This run uses the IHP SG13G2 PDK with a modified .lib file. The gates' delay, capacitance and power values were changed, so the results differ from those of the original IHP SG13G2. The other PDK files (.lef, .gds, wire RC) are unchanged.

### src/rtl/mac_stream_pkg.sv
// Shared definitions for the matrix MAC streaming blocks: index-width
// helper, stream FSM states and the flat-matrix element offset.
package mac_stream_pkg;

  // Stream-side FSM: waiting for a matrix, or draining one.
  typedef enum logic [0:0] {
    IDLE   = 1'b0,
    STREAM = 1'b1
  } stream_state_e;

  // Counter width for n values, never narrower than one bit so that
  // degenerate sizes (n == 1) still produce a legal vector.
  function automatic int idx_width(input int n);
    return (n <= 1) ? 1 : $clog2(n);
  endfunction

  // Bit offset of element (r, c) in a row-major flat matrix bus.
  function automatic int element_offset(input int r, input int c,
                                        input int cols, input int dw);
    return (r * cols + c) * dw;
  endfunction

endpackage

### src/rtl/matrix_beat_mux.sv
// Combinational lane selector: extracts the LANES elements of
// (row, beat) from the flat matrix buffer so the FSM never touches
// wide indexing directly.
module matrix_beat_mux
  import mac_stream_pkg::*;
#(
  parameter int DATA_WIDTH = 8,
  parameter int ROWS       = 4,
  parameter int COLS       = 8,
  parameter int LANES      = 4,
  parameter int ROW_W      = 2,
  parameter int BEAT_W     = 1
) (
  input  logic [DATA_WIDTH*ROWS*COLS-1:0] matrix,
  input  logic [ROW_W-1:0]                row,
  input  logic [BEAT_W-1:0]               beat,
  output logic [DATA_WIDTH*LANES-1:0]     slice
);

  // Lane g carries column beat*LANES+g of the selected row. A right
  // shift by the element offset keeps the select index width-agnostic.
  for (genvar g = 0; g < LANES; g++) begin : g_lane
    assign slice[g*DATA_WIDTH +: DATA_WIDTH] =
      DATA_WIDTH'(matrix >> element_offset(int'(row), int'(beat) * LANES + g,
                                           COLS, DATA_WIDTH));
  end

endmodule

### src/rtl/matrix_drain_serializer.sv
// Captures one flat MAC result matrix on a load handshake and streams it
// out row-major, LANES elements per beat, over valid/ready.
//
// Handshake rules (both interfaces): a transfer happens on a rising edge
// where valid && ready are both high. Once out_valid is raised it stays
// high, with out_data/out_row/out_eol/out_last frozen, until out_ready
// completes the transfer. load_ready is high only while IDLE; load_valid
// seen during STREAM is ignored.
module matrix_drain_serializer
  import mac_stream_pkg::*;
#(
  parameter int  DATA_WIDTH    = 8,
  parameter int  ROWS          = 4,
  parameter int  COLS          = 8,
  parameter int  LANES         = 4,
  localparam int BEATS_PER_ROW = COLS / LANES,
  localparam int ROW_W         = idx_width(ROWS),
  localparam int BEAT_W        = idx_width(BEATS_PER_ROW)
) (
  input  logic                           clk_p,
  input  logic                           rst_p,
  input  logic                           load_valid,
  output logic                           load_ready,
  input  logic [DATA_WIDTH*ROWS*COLS-1:0] load_matrix,
  output logic                           out_valid,
  input  logic                           out_ready,
  output logic [DATA_WIDTH*LANES-1:0]    out_data,
  output logic [ROW_W-1:0]               out_row,
  output logic                           out_eol,
  output logic                           out_last,
  output logic                           busy
);

  if ((COLS % LANES) != 0) begin : g_bad_cols
    $error("matrix_drain_serializer: COLS must be a multiple of LANES");
  end

  localparam logic [BEAT_W-1:0] LAST_BEAT = BEAT_W'(BEATS_PER_ROW - 1);
  localparam logic [ROW_W-1:0]  LAST_ROW  = ROW_W'(ROWS - 1);

  stream_state_e                    state, state_next;
  logic [DATA_WIDTH*ROWS*COLS-1:0]  buffer;
  logic [BEAT_W-1:0]                beat, beat_next;
  logic [ROW_W-1:0]                 row, row_next;
  logic [DATA_WIDTH*LANES-1:0]      slice;
  logic                             load_fire;
  logic                             out_fire;
  logic                             final_fire;

  assign load_fire  = load_valid && (state == IDLE);
  assign out_fire   = out_valid && out_ready;
  assign final_fire = out_fire && out_last;

  assign load_ready = (state == IDLE);
  assign busy       = (state == STREAM);
  assign out_row    = row;

  // State register.
  always_ff @(posedge clk_p) begin
    if (rst_p) state <= IDLE;
    else       state <= state_next;
  end

  // Next state: a load starts the stream, the final handshake ends it.
  always_comb begin
    state_next = state;
    case (state)
      IDLE:    if (load_fire)  state_next = STREAM;
      STREAM:  if (final_fire) state_next = IDLE;
      default: state_next = IDLE;
    endcase
  end

  // Position of the beat to present next: advances only on a
  // non-final handshake, wrapping beat into row at end of line.
  always_comb begin
    beat_next = beat;
    row_next  = row;
    if (out_fire && !out_last) begin
      if (beat == LAST_BEAT) begin
        beat_next = '0;
        row_next  = row + ROW_W'(1);
      end else begin
        beat_next = beat + BEAT_W'(1);
      end
    end
  end

  matrix_beat_mux #(
    .DATA_WIDTH (DATA_WIDTH),
    .ROWS       (ROWS),
    .COLS       (COLS),
    .LANES      (LANES),
    .ROW_W      (ROW_W),
    .BEAT_W     (BEAT_W)
  ) u_beat_mux (
    .matrix (buffer),
    .row    (row_next),
    .beat   (beat_next),
    .slice  (slice)
  );

  // Matrix buffer: contents are only meaningful after a load, so no reset.
  always_ff @(posedge clk_p) begin
    if (load_fire && !rst_p) buffer <= load_matrix;
  end

  // Output beat register: primes beat (0,0) the cycle after a load, then
  // refills whenever the current beat is taken or not yet valid.
  always_ff @(posedge clk_p) begin
    if (rst_p) begin
      beat      <= '0;
      row       <= '0;
      out_valid <= 1'b0;
      out_data  <= '0;
      out_eol   <= 1'b0;
      out_last  <= 1'b0;
    end else if (load_fire) begin
      beat      <= '0;
      row       <= '0;
      out_valid <= 1'b0;
    end else if (state == STREAM) begin
      if (final_fire) begin
        beat      <= '0;
        row       <= '0;
        out_valid <= 1'b0;
        out_data  <= '0;
        out_eol   <= 1'b0;
        out_last  <= 1'b0;
      end else if (!out_valid || out_ready) begin
        beat      <= beat_next;
        row       <= row_next;
        out_valid <= 1'b1;
        out_data  <= slice;
        out_eol   <= (beat_next == LAST_BEAT);
        out_last  <= (beat_next == LAST_BEAT) && (row_next == LAST_ROW);
      end
    end
  end

endmodule

### config.mk
export PLATFORM = ihp-sg13g2
export DESIGN_NAME = matrix_drain_serializer
export DESIGN_NICKNAME = d
export VERILOG_FILES = /design/src/rtl/mac_stream_pkg.sv /design/src/rtl/matrix_beat_mux.sv /design/src/rtl/matrix_drain_serializer.sv
export SDC_FILE = /design/constraint.sdc
export NUM_CORES = 1
export LEC_CHECK = 0
export ABC_CLOCK_PERIOD_IN_PS = 3700
export BUFFER_PORTS_ARGS = -buffer_cell sg13g2_buf_2
export CAP_MARGIN = 20
export CORE_MARGIN = 30
export CORE_UTILIZATION = 52
export DETAILED_ROUTE_END_ITERATION = 7
export LIB_FILES = /design/modified/sg13g2_stdcell_typ_1p20V_25C.lib
export PLACE_DENSITY = 0.8
export SYNTH_ARGS = -nofsm -noshare
export SYNTH_HDL_FRONTEND = slang
export SYNTH_SLANG_ARGS = --single-unit
### constraint.sdc
create_clock -name clk_p -period 3.7 [get_ports clk_p]
set_clock_uncertainty 0.15 [all_clocks]
set_input_delay 0.555 -clock clk_p [delete_from_list [all_inputs] [get_ports clk_p]]
set_output_delay 0.555 -clock clk_p [all_outputs]
set_load 0.01 [all_outputs]
### ihp-sg13g2_excerpts/config.mk
# From ihp-sg13g2/config.mk (excerpt)
# The design's config.mk overrides what is set with ?=.
export DONT_USE_CELLS += \
sg13g2_lgcp_1 \
sg13g2_sighold \
sg13g2_slgcp_1 \
sg13g2_dfrbp_2
export IO_PLACER_V ?= Metal2
export IO_PLACER_H ?= Metal3
export MIN_ROUTING_LAYER    ?= Metal2
export MAX_ROUTING_LAYER    ?= Metal5
### ihp-sg13g2_excerpts/tech.lef
# From ihp-sg13g2/lef/sg13g2_tech.lef (excerpt)
LAYER Metal2
  TYPE ROUTING ;
  DIRECTION VERTICAL ;
  PITCH 0.48 ;
  WIDTH 0.20 ;
END Metal2
LAYER Metal3
  TYPE ROUTING ;
  DIRECTION HORIZONTAL ;
  PITCH 0.42 ;
  WIDTH 0.20 ;
END Metal3
LAYER Metal4
  TYPE ROUTING ;
  DIRECTION VERTICAL ;
  PITCH 0.48 ;
  WIDTH 0.20 ;
END Metal4
LAYER Metal5
  TYPE ROUTING ;
  DIRECTION HORIZONTAL ;
  PITCH 0.42 ;
  WIDTH 0.20 ;
END Metal5
# From ihp-sg13g2/lef/sg13g2_stdcell.lef (excerpt)
SITE CoreSite
  CLASS CORE ;
  SIZE 0.48 BY 3.78 ;
END CoreSite
### ihp-sg13g2_excerpts/setRC.tcl
# From ihp-sg13g2/setRC.tcl (excerpt)
# Resistance in kohm and capacitance in pF, per um of wire. Final timing uses extracted values instead.
set_layer_rc -layer Metal2 -resistance 2.53519E-03 -capacitance 1.69121E-04
set_layer_rc -layer Metal3 -resistance 1.54329E-03 -capacitance 1.82832E-04
set_layer_rc -layer Metal4 -resistance 6.31424E-04 -capacitance 1.66454E-04
set_layer_rc -layer Metal5 -resistance 6.84051E-04 -capacitance 8.57431E-05
set_wire_rc -signal -resistance 2.07259E-03 -capacitance 1.73072E-04
set_wire_rc -clock -resistance 2.48603E-03 -capacitance 1.44812E-04
### ihp-sg13g2_excerpts/modified/cells.lib
/* modified .lib (not the original values) */
/* Excerpt of the modified library that the flow read. It holds, for a selection of cell families,
   the type with the most instances after synthesis of run 1. It also covers part of the worst setup
   path after layout of run 1. Delay tables are given for some arcs of that path, cut to the rows
   and columns near its slews and loads. Of an arc's conditions, only those that set its delay on
   the path are kept. Further tables are examples, with their first few index points only.
   Everything else is left out. */
/* /design/modified/sg13g2_stdcell_typ_1p20V_25C.lib (modified) */
library (sg13g2_stdcell_typ_1p20V_25C) {
  delay_model : table_lookup;
  capacitive_load_unit (1,pf);
  leakage_power_unit : "1pW";
  time_unit : "1ns";
  voltage_unit : "1V";
  input_threshold_pct_fall : 50;
  input_threshold_pct_rise : 50;
  nom_voltage : 1.2;
  output_threshold_pct_fall : 50;
  output_threshold_pct_rise : 50;
  slew_lower_threshold_pct_fall : 20;
  slew_lower_threshold_pct_rise : 20;
  slew_upper_threshold_pct_fall : 80;
  slew_upper_threshold_pct_rise : 80;
  power_lut_template (POWER_7x7ds1) {
    variable_1 : input_transition_time;
    variable_2 : total_output_net_capacitance;
  }
  lu_table_template (TIMING_DELAY_7x7ds1) {
    variable_1 : input_net_transition;
    variable_2 : total_output_net_capacitance;
  }
  power_lut_template (passive_POWER_7x1ds1) {
    variable_1 : input_transition_time;
  }
  cell (sg13g2_a21oi_1) {
    area : 9.072;
    pin (Y) {
      direction : "output";
      function : "!((A1*A2)+B1)";
      timing () {
        related_pin : "A1";
        timing_sense : negative_unate;
        timing_type : combinational;
        cell_fall (TIMING_DELAY_7x7ds1) {
          index_1 ("0.0186, 0.0966");
          index_2 ("0.001, 0.0234");
          values ( \
            "0.0465949, 0.158447", \
            "0.0809865, 0.208019" \
          );
        }
      }
    }
    pin (A1) {
      direction : "input";
      capacitance : 0.00274267;
    }
    pin (A2) {
      direction : "input";
      capacitance : 0.00277504;
    }
    pin (B1) {
      direction : "input";
      capacitance : 0.00261924;
    }
  }
  cell (sg13g2_a22oi_1) {
    area : 10.8486;
    cell_leakage_power : 188.856;
    pin (Y) {
      direction : "output";
      function : "!((A1*A2)+(B1*B2))";
    }
    pin (A1) {
      direction : "input";
      capacitance : 0.00282429;
    }
    pin (A2) {
      direction : "input";
      capacitance : 0.00281708;
    }
    pin (B1) {
      direction : "input";
      capacitance : 0.00276446;
    }
    pin (B2) {
      direction : "input";
      capacitance : 0.002744;
    }
  }
  cell (sg13g2_and2_1) {
    area : 9.072;
    cell_leakage_power : 261.459;
    pin (X) {
      direction : "output";
      function : "(A*B)";
      timing () {
        related_pin : "A";
        timing_sense : positive_unate;
        timing_type : combinational;
        cell_rise (TIMING_DELAY_7x7ds1) {
          index_1 ("0.0186, 0.0966");
          index_2 ("0.001, 0.0234");
          values ( \
            "0.0583418, 0.118872", \
            "0.0866687, 0.148056" \
          );
        }
      }
    }
    pin (A) {
      direction : "input";
      capacitance : 0.00246628;
    }
    pin (B) {
      direction : "input";
      capacitance : 0.00246004;
    }
  }
  cell (sg13g2_buf_1) {
    area : 7.2576;
    pin (X) {
      direction : "output";
      function : "A";
      timing () {
        related_pin : "A";
        timing_sense : positive_unate;
        timing_type : combinational;
        cell_rise (TIMING_DELAY_7x7ds1) {
          index_1 ("0.0186, 0.0966, 0.174, 0.3294");
          index_2 ("0.001, 0.0234, 0.039, 0.0648");
          values ( \
            "0.0685872, 0.159135, 0.21927, 0.31853", \
            "0.114505, 0.205935, 0.266167, 0.365272", \
            "0.143227, 0.235675, 0.295793, 0.395065", \
            "0.183413, 0.279732, 0.339737, 0.43856" \
          );
        }
      }
    }
    pin (A) {
      direction : "input";
      capacitance : 0.00185598;
    }
  }
  cell (sg13g2_buf_2) {
    area : 9.072;
    cell_leakage_power : 337.674;
    pin (X) {
      direction : "output";
      function : "A";
    }
    pin (A) {
      direction : "input";
      capacitance : 0.00214779;
    }
  }
  cell (sg13g2_dfrbpq_1) {
    area : 48.9888;
    cell_leakage_power : 791.3;
    pin (Q) {
      direction : "output";
      function : "IQ";
      timing () {
        related_pin : "CLK";
        timing_sense : non_unate;
        timing_type : rising_edge;
        cell_rise (TIMING_DELAY_7x7ds1) {
          index_1 ("0.0186, 0.0966, 0.174");
          index_2 ("0.0234, 0.039, 0.0648");
          values ( \
            "0.263652, 0.315198, 0.400723", \
            "0.309045, 0.360729, 0.445829", \
            "0.339448, 0.391118, 0.476205" \
          );
        }
      }
    }
    pin (CLK) {
      direction : "input";
      capacitance : 0.00315744;
      internal_power () {
        rise_power (passive_POWER_7x1ds1) {
          index_1 ("0.0186, 0.0966");
          values ( \
            "0.0183377, 0.0176964" \
          );
        }
      }
    }
    pin (D) {
      direction : "input";
      capacitance : 0.00161837;
    }
    pin (RESET_B) {
      direction : "input";
      capacitance : 0.00579879;
    }
    ff (IQ,IQN) {
      clear : "RESET_B'";
      clocked_on : "CLK";
      next_state : "D";
    }
  }
  cell (sg13g2_inv_1) {
    area : 5.4432;
    cell_leakage_power : 132.937;
    pin (Y) {
      direction : "output";
      function : "!(A)";
      timing () {
        related_pin : "A";
        timing_sense : negative_unate;
        timing_type : combinational;
        cell_rise (TIMING_DELAY_7x7ds1) {
          index_1 ("0.0186, 0.0966");
          index_2 ("0.001, 0.0234");
          values ( \
            "0.0176856, 0.0730113", \
            "0.0342567, 0.109546" \
          );
        }
      }
    }
    pin (A) {
      direction : "input";
      capacitance : 0.00252336;
    }
  }
  cell (sg13g2_mux2_1) {
    area : 18.144;
    cell_leakage_power : 428.63;
    pin (X) {
      direction : "output";
      function : "(!S*A0)+(S*A1)";
      timing () {
        related_pin : "S";
        timing_sense : negative_unate;
        timing_type : combinational;
        when : "(A0 * !A1)";
        cell_fall (TIMING_DELAY_7x7ds1) {
          index_1 ("0.174, 0.3294");
          index_2 ("0.001, 0.0234, 0.039");
          values ( \
            "0.185535, 0.248787, 0.283729", \
            "0.214831, 0.278172, 0.313019" \
          );
        }
      }
      internal_power () {
        related_pin : "S";
        rise_power (POWER_7x7ds1) {
          index_1 ("0.0186, 0.0966, 0.174");
          index_2 ("0.001, 0.0234");
          values ( \
            "0.0149767, 0.0156047", \
            "0.014826, 0.0154221", \
            "0.0147745, 0.0152538" \
          );
        }
      }
    }
    pin (A0) {
      direction : "input";
      capacitance : 0.00272494;
    }
    pin (A1) {
      direction : "input";
      capacitance : 0.00282692;
    }
    pin (S) {
      direction : "input";
      capacitance : 0.0049493;
    }
  }
  cell (sg13g2_nand2b_1) {
    area : 9.072;
    cell_leakage_power : 231.512;
    pin (Y) {
      direction : "output";
      function : "!(!A_N*B)";
    }
    pin (A_N) {
      direction : "input";
      capacitance : 0.00251124;
    }
    pin (B) {
      direction : "input";
      capacitance : 0.00338841;
    }
  }
  cell (sg13g2_nand3b_1) {
    area : 12.7008;
    pin (Y) {
      direction : "output";
      function : "!(!A_N*B*C)";
      timing () {
        related_pin : "A_N";
        timing_sense : positive_unate;
        timing_type : combinational;
        cell_rise (TIMING_DELAY_7x7ds1) {
          index_1 ("0.0966, 0.174");
          index_2 ("0.001, 0.0234, 0.039");
          values ( \
            "0.116618, 0.202715, 0.260106", \
            "0.14465, 0.23133, 0.288798" \
          );
        }
      }
    }
    pin (A_N) {
      direction : "input";
      capacitance : 0.00248927;
    }
    pin (B) {
      direction : "input";
      capacitance : 0.00332986;
    }
    pin (C) {
      direction : "input";
      capacitance : 0.00334862;
    }
  }
  cell (sg13g2_nor2_1) {
    area : 7.2576;
    cell_leakage_power : 165.847;
    pin (Y) {
      direction : "output";
      function : "!(A+B)";
      timing () {
        related_pin : "A";
        timing_sense : negative_unate;
        timing_type : combinational;
        cell_rise (TIMING_DELAY_7x7ds1) {
          index_1 ("0.0186, 0.0966, 0.174");
          index_2 ("0.001, 0.0234, 0.039");
          values ( \
            "0.0511764, 0.210959, 0.320489", \
            "0.0800449, 0.248929, 0.358828", \
            "0.095731, 0.282059, 0.39336" \
          );
        }
      }
    }
    pin (A) {
      direction : "input";
      capacitance : 0.00325353;
    }
    pin (B) {
      direction : "input";
      capacitance : 0.00312339;
    }
  }
  cell (sg13g2_o21ai_1) {
    area : 9.072;
    cell_leakage_power : 186.161;
    pin (Y) {
      direction : "output";
      function : "!((A1+A2)*B1)";
      timing () {
        related_pin : "A1";
        timing_sense : negative_unate;
        timing_type : combinational;
        cell_rise (TIMING_DELAY_7x7ds1) {
          index_1 ("0.0186, 0.0966, 0.174");
          index_2 ("0.001, 0.0234, 0.039");
          values ( \
            "0.05481, 0.183374, 0.271407", \
            "0.0781856, 0.209946, 0.298211", \
            "0.0933849, 0.232687, 0.321275" \
          );
        }
      }
      internal_power () {
        related_pin : "B1";
        rise_power (POWER_7x7ds1) {
          index_1 ("0.0186, 0.0966, 0.174");
          index_2 ("0.001, 0.0234");
          values ( \
            "0.00214041, 0.00278949", \
            "0.00194658, 0.00249118", \
            "0.00213398, 0.00230836" \
          );
        }
      }
    }
    pin (A1) {
      direction : "input";
      capacitance : 0.00377614;
    }
    pin (A2) {
      direction : "input";
      capacitance : 0.00374147;
    }
    pin (B1) {
      direction : "input";
      capacitance : 0.00359479;
    }
  }
  cell (sg13g2_tiehi) {
    area : 7.2576;
    cell_leakage_power : 99.293;
    pin (L_HI) {
      direction : "output";
      function : "1";
    }
  }
  cell (sg13g2_xnor2_1) {
    area : 14.5152;
    cell_leakage_power : 282.412;
    pin (Y) {
      direction : "output";
      function : "!(A^B)";
      timing () {
        related_pin : "A";
        timing_sense : non_unate;
        timing_type : combinational;
        cell_rise (TIMING_DELAY_7x7ds1) {
          index_1 ("0.0186, 0.0966");
          index_2 ("0.001, 0.0234");
          values ( \
            "0.0641874, 0.21997", \
            "0.0966866, 0.257928" \
          );
        }
      }
    }
    pin (A) {
      direction : "input";
      capacitance : 0.00522826;
    }
    pin (B) {
      direction : "input";
      capacitance : 0.00473213;
    }
  }
}
# results with the modified .lib
---- Word-level counts from Yosys, hierarchy flattened ----
Cells that the tools add are included.
word-level totals
  bits in registers ....................... 295
  output and inout port bits .............. 39
operators by class
  muxes and demuxes ....................... 17
  shifts and indexed selects .............. 4
  add/sub/neg operators ................... 9
  equality and inequality tests ........... 1
  bitwise operators ....................... 2
  reduce and logical (&&, ||, !) cells .... 14
operator list
  kind                                                           count
  256-bit by 32-bit right shift with 8-bit output                4
  6-bit by 29-bit adder with 29-bit output                       3
  32-bit two-way mux                                             2
  1-bit two-way mux                                              10
  3-bit by 2-bit adder with 4-bit output, second input constant  2
  2-bit two-way mux                                              4
  5-bit by 3-bit adder with 6-bit output                         1
  1-bit logical AND                                              6
  3-bit by 1-bit adder with 4-bit output, second input constant  1
  1-bit zero test                                                3
  3-bit AND reduction                                            1
  2-bit by 1-bit adder with 2-bit output, second input constant  1
  2-bit == test, second input constant                           1
  1-bit inverter                                                 2
  1-bit one-hot mux with 2 select lines                          1
  2-bit AND reduction                                            1
  2-bit nonzero test                                             1
  2-bit OR reduction                                             1
  1-bit adder, second input constant                             1
  1-bit logical OR                                               1

---- Logic depth before layout (Yosys ltp) ----
Gate-level depths: netlist of run 1.
  depth after elaboration ................. 8
  depth in mapped cells ................... 11

---- Modules after synthesis ----
From an unflattened synthesis of run 1, not the netlist that was laid out.
second synthesis, totals
  cells, all modules ...................... 817
  area, all modules ....................... 24894.2 um^2
modules (own cells, without submodules)
  module                   area each (um^2)  cells an instance  sequential area each (um^2)  times used
  matrix_drain_serializer  21410.5           703                14451.7                      1
  matrix_beat_mux          3483.6            114                0.0                          1

---- Least setup slack after synthesis of run 1 ----
Ideal clock, no wire load.
  path type ............................... input -> register
  from .................................... input out_ready
  to ...................................... register out_data[30]
  data arrival time ....................... 1.771 ns
  setup time .............................. 0.153 ns
  buffers on the path ..................... 4
  slack ................................... 1.626 ns
  cell stages on the path ................. 9
  cells stage by stage .................... buf_4 -> nand3b_1 -> buf_8 -> xnor2_1 -> buf_8 -> buf_8 -> mux2_1 -> a221oi_1 -> a21oi_1
between the ends
  longest elaborated chain between the ends .. 8
  elaborated cells between the ends (all ways) .. 13
ends and longest elaborated chain
  element                                          line                            RTL
  start: declaration                               matrix_drain_serializer.sv:26   input logic out_ready,
  1-bit logical AND                                matrix_drain_serializer.sv:51   assign out_fire = out_valid && out_ready;
  1-bit logical AND                                matrix_drain_serializer.sv:79   if (out_fire && !out_last) begin
  1-bit two-way mux                                matrix_drain_serializer.sv:79
  3-bit by 2-bit adder with 4-bit output           matrix_beat_mux.sv:24           DATA_WIDTH'(matrix >> element_offset(int'(row), int'(beat) * LANES + g,
  6-bit by 29-bit adder with 29-bit output         mac_stream_pkg.sv:20            return (r * cols + c) * dw;
  256-bit by 32-bit right shift with 8-bit output  matrix_beat_mux.sv:24
  32-bit two-way mux                               matrix_drain_serializer.sv:130  end else if (!out_valid || out_ready) begin
  32-bit two-way mux                               matrix_drain_serializer.sv:123  if (final_fire) begin
  end signal: assignment                           matrix_drain_serializer.sv:134  out_data <= slice;
  end: declaration                                 matrix_drain_serializer.sv:27   output logic [DATA_WIDTH*LANES-1:0] out_data,
Parallel ways exist; a longest one is shown, timed or not. The select of a mux whose other input is x is not followed.
A chain may end at the register's enable or synchronous reset.

---- Worst setup path after layout of run 1 ----
  from .................................... register out_last
  to ...................................... register out_data[19]
between the ends
  longest elaborated chain between the ends .. 8
  elaborated cells between the ends (all ways) .. 12
ends and longest elaborated chain
  element                                          line                            RTL
  start: declaration                               matrix_drain_serializer.sv:30   output logic out_last,
  start signal: assignment                         matrix_drain_serializer.sv:136  out_last <= (beat_next == LAST_BEAT) && (row_next == LAST_ROW);
  1-bit zero test                                  matrix_drain_serializer.sv:79
  1-bit logical AND                                matrix_drain_serializer.sv:79
  1-bit two-way mux                                matrix_drain_serializer.sv:79
  3-bit by 2-bit adder with 4-bit output           matrix_beat_mux.sv:24
  6-bit by 29-bit adder with 29-bit output         mac_stream_pkg.sv:20
  256-bit by 32-bit right shift with 8-bit output  matrix_beat_mux.sv:24
  32-bit two-way mux                               matrix_drain_serializer.sv:130
  32-bit two-way mux                               matrix_drain_serializer.sv:123
Parallel ways exist; a longest one is shown, timed or not. The select of a mux whose other input is x is not followed.

---- Cells and area after synthesis of run 1, for the excerpt's cell types ----
instances and area
  cell                           count  area (um^2)
  mux2_1                         357    6477.4
  dfrbpq_1                       295    14451.7
  o21ai_1                        49     444.5
  buf_2                          44     399.2
  nand2b_1                       34     308.4
  a22oi_1                        31     336.3
  a21oi_1                        28     254.0
  nor2_1                         16     116.1
  buf_1                          9      65.3
  inv_1                          8      43.5
  and2_1                         5      45.4
  xnor2_1                        2      29.0
  nand3b_1                       1      12.7
  tiehi                          1      7.3
  types not in the excerpt (18)  181    4144.1
  total                          1061   27135.0

---- Cell delays on the worst setup path of the routed design of run 1 ----
With extracted wires. A load is pins plus wire; the timer also models wire resistance, so a delay can differ from the table's value at that load.
launch
  path type ............................... register -> register
  clock arrival at the launching flip-flop .. 0.4271 ns
arcs
  cell      timing arc  transitions   input wire delay (ns)  slew at the input (ns)  output load (pF)  arc delay (ns)
  dfrbpq_1  CLK to Q    rise to rise  0.0000                 0.0371                  0.0266            0.2849
  nand3b_1  A_N to Y    rise to rise  0.0004                 0.1356                  0.0078            0.1570
  buf_1     A to X      rise to rise  0.0001                 0.0860                  0.0386            0.2578
  buf_1     A to X      rise to rise  0.0003                 0.2241                  0.0482            0.3445
  buf_1     A to X      rise to rise  0.0001                 0.2779                  0.0424            0.3378
  buf_1     A to X      rise to rise  0.0009                 0.2464                  0.0371            0.3085
  buf_1     A to X      rise to rise  0.0005                 0.2169                  0.0426            0.3213
  mux2_1    S to X      rise to fall  0.0004                 0.2467                  0.0039            0.2075
  mux4_1    A2 to X     fall to fall  0.0000                 0.0368                  0.0042            0.1814
  nand2b_1  B to Y      fall to rise  0.0000                 0.0504                  0.0035            0.0590
  a21oi_1   A1 to Y     rise to fall  0.0000                 0.0455                  0.0046            0.0770
end of the path
  data arrival time ....................... 2.9668 ns
  required time ........................... 3.8095 ns
  slack ................................... 0.8427 ns

# results with the modified .lib
==> impl_summary.txt, run 1 <==
----------------------------------------------------
[Placed design]
  DP Cell Count ... 1,687
  Half-perimeter wire length of the detailed placement result ... 50,100 um
  Area post-placement ... roughly 0.032 mm2
  RePlAce Congestion ... 0.594
  Number of buffers inserted by port buffering ... roughly 300
  Dpl ws ... 0.520 ns

[Layout]
  Footprint of the multi-input gates ... 0.0115 mm2
  Share of the core filled with cells ... 65.3%
  Non-filler instance count after layout ... 1,737
  Area Overhead vs Synth ... 24.5%
  Number of nets in the final layout ... 1,995
  Fraction of final layout cells with drive strength greater than 1 ... around a fifth
  Final instance area ... 0.0338 mm2
  Filler Cell Count ... 2,329
  Sequential cell area ... 0.0145 mm2
  Diodes inserted ... 0

[Yosys]
  Fraction of the mapped netlist area in simple logic gates ... 3.42%
  Leading cell type by number of instances after synthesis ... sg13g2_mux2_1
  Cell count after synthesis ... ~1,100
  Unique cell type count in the Yosys netlist ... 32
  Complex-gate fraction of the synthesized area ... approximately 4.8%
  Parity-gate share of the synthesized area counting xor and xnor cells ... less than 1%
  Proportion of synthesized chip area in sequential cells ... 53.3%
  Combinational family with the most area after synthesis ... multiplexers
  Mux cell area share after synthesis ... approximately 34%
  Largest cells by area after synthesis ... sg13g2_dfrbpq_1 53%, sg13g2_mux2_1 24%, sg13g2_mux4_1 10%
  Combined area of all synthesized cells ... 0.0271 mm2
  Most area-hungry cell type in the Yosys netlist ... sg13g2_dfrbpq_1
  Post-synth top area share ... 53.3%
  Synthesized area divided by synthesized cell count ... 25.6 um2
  Warnings from Yosys ... 1
  Post-synth top cells ... 357 x sg13g2_mux2_1, 295 x sg13g2_dfrbpq_1, 72 x sg13g2_mux4_1
  Total of flip-flops plus latches after synthesis ... ~300
  Most common flop cell mapped by yosys ... sg13g2_dfrbpq_1

[STA]
  Setup Total Neg Slack ... 0 ns
  Post-route clock period utilization ... about 77%
  Setup repair after global routing missed its margin ... no
  Shortest clock period the worst path allows after layout ... 2.86 ns
  Worst Slack Setup Final ... 0.843 ns
  Max Fclk ... 350 MHz
  Number of hold violations in the final report ... 0
  Number of setup violations in the final report ... 0
  Number of max-slew violations in the final report ... 0
  Minimum hold slack ... 0.182 ns
  Least-Margin Pin Slew ... about 0.64 ns
  Max-fanout violation count ... 0
  Worst slew margin ... 74.5%

[Setup path]
  Critical Path Start Type ... flop
  Signal arrival time at the worst endpoint ... between 2 and 3 ns
  Crit path max-delay family ... buffers and inverters
  R2r startpoint ... out_last
  Beginning of the critical path ... out_last
  Ordered cell list for the critical path ... nand3b_1 > buf_1 > buf_1 > buf_1 > buf_1 > buf_1 > mux2_1 > mux4_1 > nand2b_1 > a21oi_1
  Capture point of the critical path ... out_data[19]
  Flop2flop setup slack ... between 0.8 and 0.9 ns
  R2r endpoint ... out_data[19]
  Library cell contributing the largest single delay on the critical path ... sg13g2_buf_1
  Max Fanout on Critical Path ... 8
  Most common cell type on the critical path ... sg13g2_buf_1
  Largest stage delay on the critical path ... 0.34 ns
  Number of cells on the critical path ... 10
  Crit path capture type ... flop
  Logic depth of the worst register-to-register path ... 10
  Number of buffer and inverter stages on the critical path ... 5
  Critical Path RT ... between 3 and 4 ns
  Start-to-end type of the worst setup path ... flop to flop

[Power and ir drop]
  Worst voltage drop across the vdd grid ... 8270 uV
  Leakage ... 2360 nW
  Power after layout ... 12.8 mW
  Power per standard cell area ... 380 mW/mm2

[Clock network]
  Post-cts resize count ... 0
  Clock-pin transition on the worst setup and hold timing paths ... roughly 0.040 ns
  Clock Path Buffers ... 3
  CTS H-tree lvls ... 3
  TritonCTS clock tree ... done
  Number of CTS-inserted buffers ... 46
  Clock root buffer ... sg13g2_buf_8
  Number of setup buffers added after CTS ... 0
  Clock tree sinks ... roughly 300
  Hold buffer count at CTS ... 0
  Source-to-sink clock delay at the later pin of the worst-skew pair ... 0.44 ns

[Drt]
  Metal2 routed wirelength after detailed routing ... 32,700 um
  Total Metal4 wirelength after detailed routing ... 1130 um
  Wire length reported by the detailed router ... 61,000 um
  Detailed-router iteration count before antenna repair ... 4
  Remaining design rule violation count ... 0
  Final ANT Viol Nets ... 0
  Via-per-instance ratio ... 5.85
  DRC violation total after the first TritonRoute iteration ... 498
  Metal3 routed WL ... 27,200 um
  Via count ... 10,200
  WL per Instance ... ~35 um

[Global route]
  Number of global-route vias before repair ... around 11,000
  Maximum number of pins on one net before global-route repair ... 9
  Global-route wire length before repair ... 87,600 um
  Total congestion overflow ... 0
  Combined global-route utilization of all metal layers ... under 10%
  Number of antenna violations at the first check in global routing ... 0

[Min path]
  Number of stages on the worst hold path ... 2
  Class of the tightest hold or removal check ... input port to flop

[Run status]
  Result of the run ... completed

[Floorplanning]
  Well-tap cell count ... 0
  Initial standard-cell utilization of the core ... 52.5%
  Die Outline Area ... 0.0832 mm2
  I/O Pins ... 299
  Number of standard-cell rows in the floorplan ... 60
  Floorplan die height ... roughly 290 um
  Die width ... 288 um
  Area of the core ... just over 0.05 mm2

[Run]
  Number of max-cap violations ... 0

----------------------------------------------------
==> registers in the layout, indices dropped and copies added (netlist names) <==
signal     cells
out_valid      1
beat           1
out_last       1
buffer       256
busy           1
out_data      32
out_eol        1
out_row        2
==> area by class of cell <==
| class | instances | area share [%] |
|---|---|---|
| inverters | 9 | 0.150 |
| tie cells | 295 | 6.34 |
| repair buffers | 420 | 10.7 |
| multi-input cells | 668 | 34.0 |
| clock buffers | 50 | 6.04 |
| flip-flops and latches | 295 | 42.8 |
==> worst reg2reg max path, stage delays in order (launching register included) <==
cell and delay [ns]:
sg13g2_dfrbpq_1 0.28, sg13g2_nand3b_1 0.16, sg13g2_buf_1 0.26, sg13g2_buf_1 0.34
sg13g2_buf_1 0.34, sg13g2_buf_1 0.31, sg13g2_buf_1 0.32, sg13g2_mux2_1 0.21
sg13g2_mux4_1 0.18, sg13g2_nand2b_1 0.06, sg13g2_a21oi_1 0.08
==> worst min path at each step <==
stage                      from     endpoint
3_5_place_dp        out_data[1]  out_data[1]
2_1_floorplan       buffer[161]  buffer[161]
5_1_grt        load_matrix[198]  buffer[198]
6_report        load_matrix[73]   buffer[73]
3_3_place_gp        out_data[1]  out_data[1]
4_1_cts        load_matrix[136]  buffer[136]
==> power breakdown <==
part           total (mW)  internal [mW]  switching, mW
Sequential           8.54           8.27          0.274
Clock                2.92           1.99          0.929
Combinational        1.37           1.02          0.353
Total                12.8           11.3           1.56
==> kinds of logic after synthesis <==
kind of cell | after synthesis
AOI/OAI and AO/OA | 127
xor gates and xnor gates | 2
buffers and inverters | 97
DFF | 295
muxes | 430
other | 1
and+or+nand+nor | 109
==> cell usage in the layout, fill, tap and decap left out, types with 5 or more instances in the layout <==
cell,count
sg13g2_mux2_1,357
sg13g2_buf_2,305
sg13g2_dfrbpq_1,295
sg13g2_tiehi,295
sg13g2_buf_1,115
sg13g2_mux4_1,72
sg13g2_o21ai_1,49
sg13g2_buf_16,40
sg13g2_nand2b_1,34
sg13g2_a22oi_1,31
sg13g2_nand2_1,28
sg13g2_a21oi_1,28
sg13g2_nor2_1,16
sg13g2_a221oi_1,16
sg13g2_nand3_1,10
sg13g2_buf_8,9
sg13g2_inv_1,8
sg13g2_nor2b_1,6
sg13g2_and2_1,5
==> metal layers <==
metal	vias up	GRT usage [%]	share of wire (%)
Metal3	165	14.9	45
Metal5	-	0	0
Metal1	5335	-	-
Metal4	0	0	1.8
Metal2	4663	23.3	54
Note: power is estimated with default switching activity, not from simulation.
==> inputs of run 2 (changes only) <==
- ABC_AREA: not set -> 1
- ABC_CLOCK_PERIOD_IN_PS: 3700 -> 2900
- PLACE_DENSITY: 0.8 -> 0.81
- clock period: 3.7 -> 2.9 ns (I/O delays scaled with it)
# results with the modified .lib
==> run 2 against run 1 <==
  * Area after synthesis shrank 6.7%
  * Cell area shrank 3.4%
  * Worst setup slack lost 0.40 ns
  * Die area shrank 5.3%
  * Final cell count grew 21%
  * Clock power grew 28%
  * Critical endpoint is now out_data[13]
  * Worst hold slack lost 0.10 ns
  * Via count grew 12%
  * Flip-flop and latch count is the same
==> impl_summary.txt, run 2 <==
----------------------------------------------------
[Clock network]
  Source-to-sink clock delay at the later pin of the worst-skew pair ... 0.42 ns
  Clock root buffer ... sg13g2_buf_8
  Post-cts resize count ... 0
  CTS H-tree lvls ... 3
  Clock tree sinks ... 295
  Number of CTS-inserted buffers ... 46
  Clock-pin transition on the worst setup and hold timing paths ... 0.04 ns
  Number of setup buffers added after CTS ... 0
  Clock Path Buffers ... 3
  TritonCTS clock tree ... done
  Hold buffer count at CTS ... 0

[Yosys]
  Most area-hungry cell type in the Yosys netlist ... sg13g2_dfrbpq_1
  Warnings from Yosys ... 1
  Largest cells by area after synthesis ... sg13g2_dfrbpq_1 57%, sg13g2_mux2_1 14%, sg13g2_o21ai_1 7.5%
  Combined area of all synthesized cells ... 0.0253 mm2
  Leading cell type by number of instances after synthesis ... sg13g2_dfrbpq_1
  Proportion of synthesized chip area in sequential cells ... 57.1%
  Unique cell type count in the Yosys netlist ... 24
  Cell count after synthesis ... 1,397
  Most common flop cell mapped by yosys ... sg13g2_dfrbpq_1
  Post-synth top cells ... 295 x sg13g2_dfrbpq_1, 209 x sg13g2_o21ai_1, 192 x sg13g2_mux2_1
  Total of flip-flops plus latches after synthesis ... 295
  Synthesized area divided by synthesized cell count ... 18.1 um2
  Post-synth top area share ... 57.1%

[Power and ir drop]
  Switching power ... around 2.1 mW
  Worst voltage drop across the vdd grid ... 10,900 uV
  Leakage ... 2070 nW
  Power after layout ... 16.4 mW
  Combinational power share ... between 10% and 20%
  Net switching share of the total power ... 12.9%
  Cell Int Power ... 14.3 mW
  Clk pwr share ... between 20 and 25%
  Reg power frac ... 66.7%
  Power per standard cell area ... 502 mW/mm2

[Drt]
  Total Metal4 wirelength after detailed routing ... 2580 um
  Wire length reported by the detailed router ... between 60,000 and 70,000 um
  Via-per-instance ratio ... 5.41
  Via count ... 11,400
  Final ANT Viol Nets ... 0
  DRC violation total after the first TritonRoute iteration ... 636
  Metal2 routed wirelength after detailed routing ... between 30,000 and 40,000 um
  WL per Instance ... 29.8 um
  Remaining design rule violation count ... 0
  Metal3 routed WL ... 27,500 um
  Detailed-router iteration count before antenna repair ... 5

[Floorplanning]
  I/O Pins ... 299
  Initial standard-cell utilization of the core ... 52.4%
  Number of standard-cell rows in the floorplan ... between 50 and 60
  Die width ... approximately 280 um
  Area of the core ... 0.0483 mm2
  Floorplan die height ... 281 um
  Die Outline Area ... about 0.079 mm2
  Well-tap cell count ... 0

[Global route]
  Total congestion overflow ... 0
  Global routing usage on Metal2 ... 25.9%
  GRT Metal3 Usage ... 16.0%
  Combined global-route utilization of all metal layers ... ~10%
  Global-route wire length before repair ... between 80,000 and 90,000 um
  Maximum number of pins on one net before global-route repair ... 9
  Number of antenna violations at the first check in global routing ... 0
  Gr busiest metal ... Metal2
  Metal4 demand-to-capacity share in global routing ... less than 1%
  Number of global-route vias before repair ... 11,800

[Setup path]
  Crit path capture type ... flop
  Max Fanout on Critical Path ... 7
  Signal arrival time at the worst endpoint ... 2.59 ns
  Critical Path Start Type ... flop
  Critical Path RT ... 3.03 ns
  Flop2flop setup slack ... ~0.44 ns
  Start-to-end type of the worst setup path ... flop to flop

[STA]
  Least-Margin Pin Slew ... just under 0.5 ns
  Max Fclk ... about 410 MHz
  Setup Total Neg Slack ... 0 ns
  Number of max-slew violations in the final report ... 0
  Shortest clock period the worst path allows after layout ... 2.46 ns
  Worst slew margin ... approximately 80%
  Number of setup violations in the final report ... 0
  Post-route clock period utilization ... 84.7%
  Worst Slack Setup Final ... 0.444 ns
  Number of hold violations in the final report ... 0
  Minimum hold slack ... 0.0792 ns
  Max-fanout violation count ... 0
  Setup repair after global routing missed its margin ... no

[Layout]
  Fraction of final layout cells with drive strength greater than 1 ... 17.3%
  Area Overhead vs Synth ... 29.0%
  Register bank with the most flops ... buffer
  Most frequent standard cell in the layout excluding fill and tap cells ... sg13g2_buf_2
  Diodes inserted ... 0
  Top library cells by usage in the layout, fill and taps aside ... 308 x sg13g2_buf_2, 295 x sg13g2_dfrbpq_1, 295 x sg13g2_tiehi, 209 x sg13g2_o21ai_1, 192 x sg13g2_mux2_1
  Number of nets in the final layout ... 2,366
  Number of flip-flops under the largest register name ... around 260

[Placed design]
  Dpl ws ... 0.266 ns
  Half-perimeter wire length of the detailed placement result ... between 50,000 and 60,000 um
  Number of buffers inserted by port buffering ... 298
  RePlAce Congestion ... 0.572

[Min path]
  Class of the tightest hold or removal check ... input port to flop

[Run]
  Number of max-cap violations ... 0

[Run status]
  Result of the run ... completed

----------------------------------------------------
[run 2: area by class of cell]
class,instances,area [um2]
Tie cell,295,2140
Timing Repair Buffer,460,3900
Clock buffer,50,2040
Multi-Input combinational cell,870,9370
Fill cell,2253,15600
Sequential cell,295,14500
Inverter,138,753
[run 2: cells by family (layout without fill, tap and decap cells)]
| family | count (synthesis) | after routing | share of synthesized area, % |
|---|---|---|---|
| mux | 192 | 192 | 13.8 |
| compound gates | 344 | 344 | 12.4 |
| simple gates | 332 | 332 | 10.8 |
| xor+xnor | 2 | 2 | 0.115 |
| other cells | 1 | 295 | 0.0287 |
| buf+inv | 231 | 648 | 5.89 |
| flops | 295 | 295 | 57.1 |
[run 2: critical path: stages (launching register included)]
cell	delay [ns]
sg13g2_dfrbpq_1	0.28
sg13g2_nand2_2	0.14
sg13g2_nor3_2	0.31
sg13g2_xnor2_1	0.31
sg13g2_buf_1	0.26
sg13g2_buf_1	0.23
sg13g2_buf_1	0.29
sg13g2_o21ai_1	0.09
sg13g2_and2_1	0.09
sg13g2_o21ai_1	0.08
sg13g2_o21ai_1	0.05
sg13g2_inv_1	0.03
[run 2: stage by stage]
stage | std cells | area [um2] | util, %
3_3_place_gp | 2058 | 30600 | 63.4
4_1_cts | 2108 | 32700 | 67.6
2_1_floorplan | 1691 | 27500 | -
3_5_place_dp | 2058 | 30600 | 63.4
6_report | 2108 | 32700 | 67.6
5_1_grt | 2108 | 32700 | 67.6
[run 2: metal layers]
| layer | share of wire (%) | up-vias |
|---|---|---|
| Metal5 | 0.033 | - |
| Metal4 | 4.1 | 6 |
| Metal3 | 44 | 353 |
| Metal2 | 52 | 5069 |
| Metal1 | - | 5981 |
[run 2: path summary, 6_finish.rpt]
check                   from            to  cells past startpoint
min reg2reg      buffer[162]   buffer[162]                      2
max reg2reg        out_valid  out_data[13]                     11
max                out_valid  out_data[13]                     11
min          load_matrix[29]    buffer[29]                      2
[run 2: power groups by stage]
stage / logic (mW) / clock network (mW) / registers [mW]
after CTS: 1.73 / 3.74 / 10.9
after global placement: 1.68 / 0 / 11.0
after floorplan: 1.29 / 0 / 10.9
after detailed placement: 1.71 / 0 / 11.0
final: 1.74 / 3.73 / 10.9
after global routing: 1.88 / 3.87 / 11.0
==> inputs of run 3 (changes only) <==
- ABC_AREA: 1 -> 0
- ABC_CLOCK_PERIOD_IN_PS: 2900 -> 2300
- PLACE_DENSITY: 0.81 -> 0.8
- clock period: 2.9 -> 2.3 ns (I/O delays scaled with it)
# results with the modified .lib
==> run 3 against run 2 <==
  * Clock-buffer cell count is the same
  * Worst hold slack lost 0.062 ns
  * Flip-flop and latch count is the same
  * Maximum frequency grew 14%
  * Combinational power grew 50%
  * Critical path depth shrank 3
  * Clock power grew 28%
  * Non-clock buffer count grew 261
  * Sequential power grew 27%
  * Largest cell class unchanged
  * Highest routed layer unchanged
==> impl_summary.txt, run 3 (synthesis results as in run 1) <==
----------------------------------------------------
[Run status]
  Result of the run ... completed

[Clock network]
  Clock root buffer ... sg13g2_buf_8
  Number of CTS-inserted buffers ... 46
  Clock-pin transition on the worst setup and hold timing paths ... 0.04 ns
  TritonCTS clock tree ... done
  Source-to-sink clock delay at the later pin of the worst-skew pair ... 0.43 ns
  Number of setup buffers added after CTS ... 0
  CTS H-tree lvls ... 3
  Clock tree sinks ... 295
  Clock Path Buffers ... 3

[Floorplanning]
  Floorplan die height ... 288 um
  Well-tap cell count ... 0
  Area of the core ... 0.0517 mm2
  Die Outline Area ... between 0.08 and 0.09 mm2
  Die width ... 288 um
  Initial standard-cell utilization of the core ... 52.5%
  Number of standard-cell rows in the floorplan ... 60
  I/O Pins ... 299

[Power and ir drop]
  Leakage ... approximately 2100 nW
  Worst voltage drop across the vdd grid ... 9370 uV
  Switching power ... 2.74 mW
  Combinational power share ... 12.3%
  Power per standard cell area ... roughly 550 mW/mm2
  Net switching share of the total power ... 12.9%
  Power after layout ... 21.2 mW
  Reg power frac ... between 60% and 70%
  Clk pwr share ... 22.5%
  Cell Int Power ... roughly 18 mW

[Min path]
  Class of the tightest hold or removal check ... input port to flop
  Startpoint of the worst hold path ... load_matrix[196]
  Number of stages on the worst hold path ... 2
  Hold Crit Endpoint ... buffer[196]

[Setup path]
  Critical Path RT ... 2.40 ns
  R2r startpoint ... beat
  Flop2flop setup slack ... 0.15 ns
  Most common cell type on the critical path ... sg13g2_a21oi_1
  Logic depth of the worst register-to-register path ... 8
  Crit path max-delay family ... compound AO/OA/AOI/OAI gates
  Library cell contributing the largest single delay on the critical path ... sg13g2_dfrbpq_1
  Signal arrival time at the worst endpoint ... 2.25 ns
  Largest stage delay on the critical path ... 0.31 ns
  Ordered cell list for the critical path ... buf_1 > nor2b_1 > a21oi_1 > o21ai_1 > and2_1 > buf_2 > a221oi_1 > a21oi_1
  R2r endpoint ... out_data[28]
  Critical Path Start Type ... flop
  Max Fanout on Critical Path ... 8
  Number of buffer and inverter stages on the critical path ... 2
  Crit path capture type ... flop
  Start-to-end type of the worst setup path ... flop to flop

[Drt]
  DRC violation total after the first TritonRoute iteration ... 820
  Via-per-instance ratio ... 6.01
  Wire length reported by the detailed router ... 74,000 um
  Final ANT Viol Nets ... 0
  Detailed-router iteration count before antenna repair ... 5
  WL per Instance ... 36.3 um
  Via count ... 12,200
  Remaining design rule violation count ... 0

[Layout]
  Top library cells by usage in the layout, fill and taps aside ... 357 x sg13g2_mux2_1, 336 x sg13g2_buf_2, 295 x sg13g2_dfrbpq_1, 295 x sg13g2_tiehi, 253 x sg13g2_dlygate4sd3_1
  Number of flip-flops under the largest register name ... 256
  Register bank with the most flops ... buffer
  Diodes inserted ... 0
  Most frequent standard cell in the layout excluding fill and tap cells ... sg13g2_mux2_1
  Area Overhead vs Synth ... 41.2%
  Fraction of final layout cells with drive strength greater than 1 ... 19.2%
  Number of nets in the final layout ... 2,296

[Placed design]
  Half-perimeter wire length of the detailed placement result ... 51,200 um
  RePlAce Congestion ... 0.581
  Number of buffers inserted by port buffering ... 298
  Dpl ws ... -0.0831 ns

[Global route]
  Combined global-route utilization of all metal layers ... ~11%
  Maximum number of pins on one net before global-route repair ... 9
  Number of antenna violations at the first check in global routing ... 0
  Number of global-route vias before repair ... roughly 13,000
  Global-route wire length before repair ... between 100,000 and 150,000 um
  Total congestion overflow ... 0

[STA]
  Number of setup violations in the final report ... 0
  Post-route clock period utilization ... 93.3%
  Shortest clock period the worst path allows after layout ... 2.15 ns
  Least-Margin Pin Slew ... 0.546 ns
  Setup repair after global routing missed its margin ... no
  Max-fanout violation count ... 0
  Worst slew margin ... 78.2%
  Number of max-slew violations in the final report ... 0
  Worst Slack Setup Final ... 0.154 ns
  Max Fclk ... 466 MHz
  Number of hold violations in the final report ... 0

[Run]
  Number of max-cap violations ... 0

----------------------------------------------------
-- run 3: cell types whose count changed in the layout (fill, tap and decap cells not counted), sizes merged, moves of 16 or more --
cell and change:
inv -129, mux4 +72, o21ai -160, a21oi -103, mux2 +166, a221oi +16
nor2b -107, nand2b +21, nand2 -32, nor2 -95, a22oi +30, dlygate4sd3 +253
and2 -22
-- run 3: stage by stage --
| stage | std cells | utilization [%] | instance area [um2] | setup TNS (ns) | hold slack (ns) |
|---|---|---|---|---|---|
| 2_1_floorplan | 1355 | - | 29300 | 0 | 0.184 |
| 3_3_place_gp | 1735 | 62.2 | 32100 | -0.0748 | 0.176 |
| 3_5_place_dp | 1735 | 62.2 | 32100 | -0.411 | 0.184 |
| 4_1_cts | 2028 | 73.8 | 38200 | 0 | 0.000396 |
| 5_1_grt | 2038 | 74.1 | 38300 | 0 | -0.000861 |
| 6_report | 2038 | 74.1 | 38300 | 0 | 0.0174 |
-- run 3: per-layer routing --
metal / routed length, um / up-vias / GRT usage, %
Metal1: - / 5952 / -
Metal2: 40700 / 5895 / 29.3
Metal3: 29900 / 397 / 16.2
Metal4: 3350 / 2 / 0.508
Metal5: 16 / - / 0
-- run 3: worst max path at each step --
stage	from	to	slack, ns	depth (start not counted)
after floorplan	out_ready	out_data[30]	0.44	9
after global placement	out_ready	out_data[6]	-0.04	10
after detailed placement	out_ready	out_data[6]	-0.08	10
after CTS	out_last	out_data[6]	0.12	9
after global routing	out_last	out_data[3]	0.0003	8
final	beat	out_data[28]	0.15	8
-- run 3: area by class of cell --
type / instances / area, um2
Sequential cell: 295 / 14500
Fill cell: 1874 / 13400
Multi-Input combinational cell: 668 / 11500
Timing Repair Buffer: 721 / 8140
Inverter: 9 / 50.8
Clock buffer: 50 / 2040
Tie cell: 295 / 2140
-- run 3: power by group through the flow --
stage	Sequential, mW	Combinational (mW)	Clock, mW
finish	13.8	2.61	4.77
detailed placement	13.9	2.21	0
global route	13.8	2.74	4.94
floorplan	13.7	1.79	0
CTS	13.8	2.52	4.72
global placement	13.8	2.17	0
-- run 3: worst reg2reg max path: stages, from the launching register on --
cell,delay (ns)
sg13g2_dfrbpq_1,0.31
sg13g2_buf_1,0.27
sg13g2_nor2b_1,0.22
sg13g2_a21oi_1,0.12
sg13g2_o21ai_1,0.08
sg13g2_and2_1,0.18
sg13g2_buf_2,0.24
sg13g2_a221oi_1,0.21
sg13g2_a21oi_1,0.19
-- run 3: what timing repair did --
action                                 4_1_cts  5_1_grt
setup endpoints to repair                    0        7
endpoints found under the hold margin      243       10
gates resized for setup                      0        7
hold buffers                               243       10
